`config.mk`:
```
export PLATFORM = ihp-sg13g2
export DESIGN_NAME = uart_tx_mmio
export DESIGN_NICKNAME = d
export VERILOG_FILES = /design/src/rtl/uart_tx_mmio.sv
export SDC_FILE = /design/constraint.sdc
export NUM_CORES = 1
export LEC_CHECK = 0
export BUFFER_PORTS_ARGS = -buffer_cell sg13g2_buf_4
export CORE_UTILIZATION = 35
export DETAILED_ROUTE_END_ITERATION = 12
export PLACE_DENSITY = 0.59
export SETUP_SLACK_MARGIN = 0.15
export SYNTH_ARGS = -nofsm -noshare
export SYNTH_HDL_FRONTEND = slang
export SYNTH_SLANG_ARGS = --single-unit
```
`constraint.sdc`:
```
create_clock -name clk -period 3 [get_ports clk]
set_input_delay 0.15 -clock clk [delete_from_list [all_inputs] [get_ports clk]]
set_output_delay 0.15 -clock clk [all_outputs]
set_load 0.01 [all_outputs]
```
`src/rtl/uart_tx_mmio.sv`:
```
// Memory-mapped 8N1 UART transmitter: TX_DATA store enqueues into a small
// FIFO, STATUS load returns {overflow, busy, full, empty}.
module uart_tx_mmio #(
  parameter logic [31:0] BASE_ADDR  = 32'h1001_0100,
  parameter int unsigned BAUD_DIV   = 434,
  parameter int unsigned FIFO_DEPTH = 8
) (
  input  logic        clk,
  input  logic        reset,
  input  logic        Mem_Write_i,
  input  logic        Mem_Read_i,
  input  logic [31:0] Address_i,
  input  logic [31:0] Write_Data_i,
  output logic [31:0] Read_Data_o,
  output logic        Sel_o,
  output logic        Tx_o,
  output logic        Busy_o
);

  localparam int AW = $clog2(FIFO_DEPTH);
  localparam logic [AW:0] DEPTH_L = FIFO_DEPTH[AW:0];
  localparam logic [15:0] BTOP    = BAUD_DIV[15:0] - 16'd1;

  typedef enum logic [1:0] {S_IDLE, S_START, S_DATA, S_STOP} state_t;

  state_t          r_state, w_state_nxt;
  logic [15:0]     r_bcnt, w_bcnt_nxt;
  logic [2:0]      r_bit, w_bit_nxt;
  logic [7:0]      r_sh, w_sh_nxt;
  logic            r_tx, w_tx_nxt;
  logic [7:0]      r_mem [FIFO_DEPTH];
  logic [AW-1:0]   r_wptr, r_rptr;
  logic [AW:0]     r_cnt;
  logic            r_ovf;

  logic w_hit_tx, w_hit_st, w_full, w_empty, w_pop, w_push_req, w_push, w_clr;
  logic w_unused;

  assign w_unused   = &{1'b0, Write_Data_i[31:8]};

  assign w_hit_tx   = (Address_i == BASE_ADDR);
  assign w_hit_st   = (Address_i == BASE_ADDR + 32'd4);
  assign Sel_o      = w_hit_tx | w_hit_st;

  assign w_full     = (r_cnt == DEPTH_L);
  assign w_empty    = (r_cnt == '0);
  // A push into a full FIFO still fits when the serializer pops on the same edge.
  assign w_push_req = Mem_Write_i & w_hit_tx;
  assign w_push     = w_push_req & (~w_full | w_pop);
  assign w_clr      = Mem_Write_i & w_hit_st & Write_Data_i[3];

  assign Busy_o     = ~w_empty | (r_state != S_IDLE);
  assign Tx_o       = r_tx;
  assign Read_Data_o = (Mem_Read_i & w_hit_st) ?
                       {28'b0, r_ovf, Busy_o, w_full, w_empty} : 32'b0;

  // FIFO storage; contents need no reset since the pointers define validity.
  always_ff @(posedge clk) begin
    if (w_push) r_mem[r_wptr] <= Write_Data_i[7:0];
  end

  // FIFO pointers, occupancy and sticky overflow (a rejected push beats a clear).
  always_ff @(posedge clk or negedge reset) begin
    if (!reset) begin
      r_wptr <= '0;
      r_rptr <= '0;
      r_cnt  <= '0;
      r_ovf  <= 1'b0;
    end else begin
      if (w_push) r_wptr <= r_wptr + 1'b1;
      if (w_pop)  r_rptr <= r_rptr + 1'b1;
      if (w_push & ~w_pop)      r_cnt <= r_cnt + 1'b1;
      else if (~w_push & w_pop) r_cnt <= r_cnt - 1'b1;
      if (w_push_req & ~w_push) r_ovf <= 1'b1;
      else if (w_clr)           r_ovf <= 1'b0;
    end
  end

  // Serializer state; Tx is registered from the next-state value so it never glitches.
  always_ff @(posedge clk or negedge reset) begin
    if (!reset) begin
      r_state <= S_IDLE;
      r_bcnt  <= '0;
      r_bit   <= '0;
      r_sh    <= '0;
      r_tx    <= 1'b1;
    end else begin
      r_state <= w_state_nxt;
      r_bcnt  <= w_bcnt_nxt;
      r_bit   <= w_bit_nxt;
      r_sh    <= w_sh_nxt;
      r_tx    <= w_tx_nxt;
    end
  end

  // Next-state logic: bit timing from bcnt, pop on leaving IDLE or at end of STOP.
  always_comb begin
    w_state_nxt = r_state;
    w_bcnt_nxt  = r_bcnt;
    w_bit_nxt   = r_bit;
    w_sh_nxt    = r_sh;
    w_pop       = 1'b0;
    case (r_state)
      S_IDLE: begin
        if (!w_empty) begin
          w_pop       = 1'b1;
          w_sh_nxt    = r_mem[r_rptr];
          w_bcnt_nxt  = BTOP;
          w_state_nxt = S_START;
        end
      end
      S_START: begin
        if (r_bcnt == '0) begin
          w_bcnt_nxt  = BTOP;
          w_bit_nxt   = '0;
          w_state_nxt = S_DATA;
        end else begin
          w_bcnt_nxt = r_bcnt - 16'd1;
        end
      end
      S_DATA: begin
        if (r_bcnt == '0) begin
          w_bcnt_nxt = BTOP;
          w_sh_nxt   = {1'b0, r_sh[7:1]};
          if (r_bit == 3'd7) w_state_nxt = S_STOP;
          else               w_bit_nxt   = r_bit + 3'd1;
        end else begin
          w_bcnt_nxt = r_bcnt - 16'd1;
        end
      end
      S_STOP: begin
        if (r_bcnt == '0) begin
          if (!w_empty) begin
            w_pop       = 1'b1;
            w_sh_nxt    = r_mem[r_rptr];
            w_bcnt_nxt  = BTOP;
            w_state_nxt = S_START;
          end else begin
            w_state_nxt = S_IDLE;
          end
        end else begin
          w_bcnt_nxt = r_bcnt - 16'd1;
        end
      end
      default: w_state_nxt = S_IDLE;
    endcase
    case (w_state_nxt)
      S_START: w_tx_nxt = 1'b0;
      S_DATA:  w_tx_nxt = w_sh_nxt[0];
      default: w_tx_nxt = 1'b1;
    endcase
  end

endmodule
```
==> results.cfg, run 1 <==
[outcome]
run_status = finished, violations left
violations = fanout limit

[floorplanning]
dieWidth_um = 203.4
core_sq_mm = 0.02794
io_pins = 103
rows = 44
taps = 0
die_h_um = 203.4
dieArea_sq_mm = 0.04139
initial_core_util = 0.3554

[routing]
dr_total_vias = 3890
route.detailed.drc = 0
wl_per_cell_um = 28.78
dr.pass1.iters = 4
vias_per_cell = 6.214
ant_nets = 0
drt_iter0_drc = 204
drt-total-wl_um = 18020

[worst_setup_path]
path_class = reg2reg
crit_slowest_cell = nand4_1
crit_chain = nor4_2, nand4_1, o21ai_1, nand2_2, nor4_2, buf_1, mux2_1
cp_data_arrival_time_ns = 2.33
crit_path_max_fanout = 7
crit_top_cell = nor4_2
slowest_delay_ns = 0.33
critPathRequiredTime_ns = 3.18
crit_path_start_kind = flip-flop
crit_path_end_kind = flip-flop

[grt]
grt_pass1_wl_um = 28560
antenna_found_initial = 0
track_usage = 0.06013
grt_pass1_vias = 4065
grt-ovfl-total = 0
grt_max_degree = 17

[final_layout]
n_antenna_cell = 0
finalNetCount = 689
ff_latch_area_sq_mm = 0.005144
multi_input_area_sq_mm = 0.004093
fin_area_sq_mm = 0.01173
drive_gt1_frac = 0.1198
nFillCells = 1658
syn_to_final_growth_pct = 18.14

[timing]
finalClockSkew_ns = 0.009449
drv_slew = 0
fmax_mhz = 465.2
maxSlewHeadroom = 0.8610
worst_slew_pin_slew_ns = 0.3486
setup_violations = 0
drv_fanout = 1
rsz0062_at_grt = no
hold_viol_final = 0
fin_crit_sh = 0.7165
final.setup.tns_ns = 0
period_minus_slack_ns = 2.149

[synth]
synth_area_leaders = dfrbpq_1, mux2_1, mux4_1
ys_ff_latch = 105
seq_area_frac_synth = 0.5180
ys_warn_count = 1
synthFlopType = dfrbpq_1
syn_inst = 501
yosysMostFrequentCell = dfrbpq_1
syn_avg_cell_area_sq_um = 19.82
yosys-top-cells-count = dfrbpq_1, mux2_1, buf_1, o21ai_1, nand2_1
netlist-cell-type-count = 34
yosys.area.top_type = dfrbpq_1
yosys.area.top_type_share = 0.5180
synth_area_sq_mm = 0.009930

[clock_tree]
cts_resized = 0
hold_buffers = 0
cts-htree-levels = 4
cts_tree = done
cts_sinks = 105
post-cts-setup-buffer-count = 0
clockRootBuffer = buf_8
clock_path_buffers = 2
clkTransAtPathRegs_ns = 0.03
cts_buffers = 17
insertion_delay_ns = 0.30

[power_and_ir_drop]
ir_worst_vdd_uv = 6627
powerDensity_mw_per_mm2 = 316.5
combPwrFrac = 0.140
p_sw_mw = 0.7691
internal_power_mw = 2.942
seqPwrFrac = 0.533
clkPwrFrac = 0.327
swShare = 0.2071
power_mw = 3.713
p_leak_nw = 1081

[placed_design]
postPlaceCellArea_sq_mm = 0.01094
portBuffers = 50
finalWeightedCongestion = 0.5686
dp_hpwl_um = 13500

[flow_run]
cap_violations = 0

[worst_hold_path]
hold_class = in2async
==> registers in the layout (all words and copies together), names as in the netlist <==
signal and flops:
r_sh 8, r_state 2, Tx_o 1, r_ovf 1
r_bit 3, r_bcnt 16, r_mem 64, r_cnt 4
r_wptr 3, r_rptr 3
==> cells by family (layout without fill, tap and decap cells) <==
logic type	Yosys count	after routing	synth area share
buffers and inverters	86	121	0.06834
multiplexers	89	89	0.1948
XOR/XNOR	9	9	0.01316
AO/OA/AOI/OAI	68	68	0.06830
AND/OR/NAND/NOR	142	142	0.1359
other	2	92	0.001462
flip-flops	105	105	0.5180
==> metrics by stage <==
| stage | std cells | util | worst slack (ns) | hold WS (ns) |
|---|---|---|---|---|
| finish | 626 | 0.4199 | 0.8505 | 0.06383 |
| global route | 626 | 0.4199 | 0.6605 | 0.04235 |
| CTS | 626 | 0.4199 | 0.8089 | 0.05129 |
| detailed placement | 602 | 0.3917 | 0.8254 | 0.2815 |
| global placement | 602 | 0.3917 | 0.8867 | 0.2728 |
| floorplan | 591 | - | 1.508 | 0.2470 |
==> per-layer routing <==
| metal | GRT usage | share of wire | routed length (um) |
|---|---|---|---|
| Metal5 | 0 | 0.0027 | 48 |
| Metal4 | 0.0008611 | 0.020 | 354 |
| Metal3 | 0.08751 | 0.42 | 7526 |
| Metal2 | 0.1606 | 0.56 | 10090 |
==> final timing paths <==
path                                       from     endpoint  slack [ns]  depth (start not counted)
worst max-delay path                  r_bcnt[5]  r_mem[2][7]        0.85                          7
worst min-delay path                      reset      r_sh[7]        0.06                          1
worst max register to register        r_bcnt[5]  r_mem[2][7]        0.85                          7
worst min register to register          r_sh[2]      r_sh[2]        0.29                          2
max in group asynchronous                 reset         Tx_o        2.42                          3
min in group clk                Write_Data_i[4]  r_mem[1][4]        0.07                          2
==> area by class of cell <==
type	count	share of cell area
inverters	15	0.006959
tie cells	92	0.05691
repair buffers	82	0.08166
clock inverters	7	0.003248
clock buffers	17	0.06387
multi-input cells	308	0.3489
flip-flops and latches	105	0.4384
==> cells in the final DEF, fill, tap and decap left out, types with 4 or more instances in the layout <==
master    count
nand3_1      10
buf_1        32
a21o_1        4
nor3_1       11
xnor2_1       5
nand2_1      32
nor2_1       23
a22oi_1      11
a21oi_1       8
nor4_1        8
a221oi_1      5
tiehi        64
tielo        28
buf_16       16
mux2_1       73
or2_1         6
nand4_1      14
inv_1        22
o21ai_1      40
xor2_1        4
nand2b_1      6
nor2b_1       7
and2_1        7
buf_4        50
mux4_1       16
dfrbpq_1    105
nor4_2        5
==> critical path, delay by kind of cell, from the launching register on <==
family	cells	cell delay (ns)
AND/OR/NAND/NOR	4	0.97
buffers and inverters	1	0.32
AO/OA/AOI/OAI	1	0.30
multiplexers	1	0.23
flip-flops	1	0.22
==> power by group through the flow <==
stage	clock (mW)	sequential, mW	combinational (mW)
after floorplan	0	1.98	0.408
after global placement	0	1.99	0.492
after detailed placement	0	1.99	0.507
after CTS	1.23	1.98	0.510
after global routing	1.29	1.98	0.583
final	1.21	1.98	0.521
No activity file was read; power rests on OpenSTA's default activity.
==> run 2: changes to the inputs <==
==> constraint.sdc (replaced) <==
create_clock -name clk -period 2.1 [get_ports clk]
set_input_delay 0.105 -clock clk [delete_from_list [all_inputs] [get_ports clk]]
set_output_delay 0.105 -clock clk [all_outputs]
set_load 0.01 [all_outputs]
==> results.cfg, run 2 (synthesis results as in run 1) <==
[power_and_ir_drop]
seqPwrFrac = 0.532
ir_worst_vdd_uv = 15830
swShare = 0.2060
powerDensity_mw_per_mm2 = 450.4
clkPwrFrac = 0.327
combPwrFrac = 0.141
p_leak_nw = 1081
internal_power_mw = 4.214
p_sw_mw = 1.093

[timing]
fmax_mhz = 579.0
setup_violations = 0
whs_ns = 0.02180
worst_slew_pin_slew_ns = 0.3983
period_minus_slack_ns = 1.727
fin_crit_sh = 0.8225
drv_fanout = 1
finalClockSkew_ns = 0.006005
drv_slew = 0
final.setup.tns_ns = 0
maxSlewHeadroom = 0.8411
hold_viol_final = 0
rsz0062_at_grt = no

[worst_setup_path]
crit_path_max_fanout = 8
cp_data_arrival_time_ns = 1.90
rr_worst_depth = 7
crit_path_end_kind = flip-flop
path_class = reg2reg
critPathRequiredTime_ns = 2.27
crit_path_start_kind = flip-flop

[placed_design]
portBuffers = 50
dp_hpwl_um = 13260
finalWeightedCongestion = 0.5680
dp.cells = 604
postPlaceCellArea_sq_mm = 0.01097

[final_layout]
largest_reg_flops = 64
nFillCells = 1650
n_antenna_cell = 0
final_common_cell = dfrbpq_1
regMostFlops = r_mem
finalNetCount = 693
mostFrequentLayoutCells = dfrbpq_1, mux2_1, tiehi, buf_4, o21ai_1
utilization = 0.4218
drive_gt1_frac = 0.1333
reg.largest.list = r_mem (64), r_bcnt (16), r_sh (8)
syn_to_final_growth_pct = 18.69
fin_cells = 630
fin_area_sq_mm = 0.01179

[grt]
grt_pass1_vias = 4065
antenna_found_initial = 0
grt_pass1_wl_um = 28210
grt-ovfl-total = 0
track_usage = 0.05952
grt_max_degree = 17

[clock_tree]
insertion_delay_ns = 0.30
cts_sinks = 105
cts_buffers = 17
clkTransAtPathRegs_ns = 0.03
cts-htree-levels = 4
cts_resized = 0
clock_path_buffers = 2
clockRootBuffer = buf_8
cts_tree = done

[routing]
route.detailed.drc = 0
vias_per_cell = 6.040
ant_nets = 0
drt-total-wl_um = 17790
wl_per_cell_um = 28.23
dr_total_vias = 3805
dr.pass1.iters = 4
drt_iter0_drc = 210

[floorplanning]
rows = 44
taps = 0
dieArea_sq_mm = 0.04139
initial_core_util = 0.3554
die_h_um = 203.4
io_pins = 103
dieWidth_um = 203.4
core_sq_mm = 0.02794

[outcome]
violations = fanout limit
run_status = finished, violations left

[flow_run]
cap_violations = 0

[worst_hold_path]
hold_class = in2async
[run 2: metrics by stage]
step                power (mW)  setup WS (ns)
global route             5.508         0.1977
CTS                      5.327         0.2976
detailed placement       3.581         0.2767
global placement         3.569         0.2994
floorplan                3.417         0.6076
finish                   5.309         0.3728
[run 2: critical path, cell delays in order (launching register included)]
cell	delay, ns
dfrbpq_1	0.22
nor3_2	0.13
buf_1	0.15
nand3_1	0.25
nor2_1	0.37
a22oi_1	0.32
nand2_1	0.10
nand2_1	0.06
[run 2: path summary, 6_finish.rpt]
check | start | end | slack, ns
setup / recovery | r_bcnt[0] | r_sh[5] | 0.37
min in group clk | Write_Data_i[4] | r_mem[2][4] | 0.03
setup reg to reg | r_bcnt[0] | r_sh[5] | 0.37
hold / removal | reset | r_sh[6] | 0.02
max in group asynchronous | reset | r_bit[0] | 1.52
hold reg to reg | r_sh[2] | r_sh[2] | 0.29
[run 2: power groups by stage]
stage,clock [mW],sequential [mW],combinational [mW]
after floorplan,0,2.83,0.583
after global placement,0,2.85,0.723
after detailed placement,0,2.85,0.733
after CTS,1.76,2.82,0.742
after global routing,1.84,2.82,0.845
final,1.74,2.82,0.751
[run 2: area by class of cell]
class,count,area [sq um],area share
sequential,105,5144,0.4364
multi-input combinational,308,4093,0.3473
timing repair buffer,86,1012,0.08590
clock buffer,17,749.3,0.06358
tie,92,667.7,0.05665
inverter,15,81.65,0.006927
clock inverter,7,38.10,0.003233
[run 2: per-layer routing]
metal	vias to the layer above	global-route usage	wire, um
Metal1	2010	-	-
Metal2	1746	0.1560	10080
Metal3	49	0.08908	7430
Metal4	0	0.0006459	275
Metal5	-	0	0
[run 2: what timing repair did]
item                       in CTS  in global routing
hold buffers                    1                  0
setup endpoints to repair       0                  1
hold endpoints to repair        1                  0
setup buffers                   0                  1
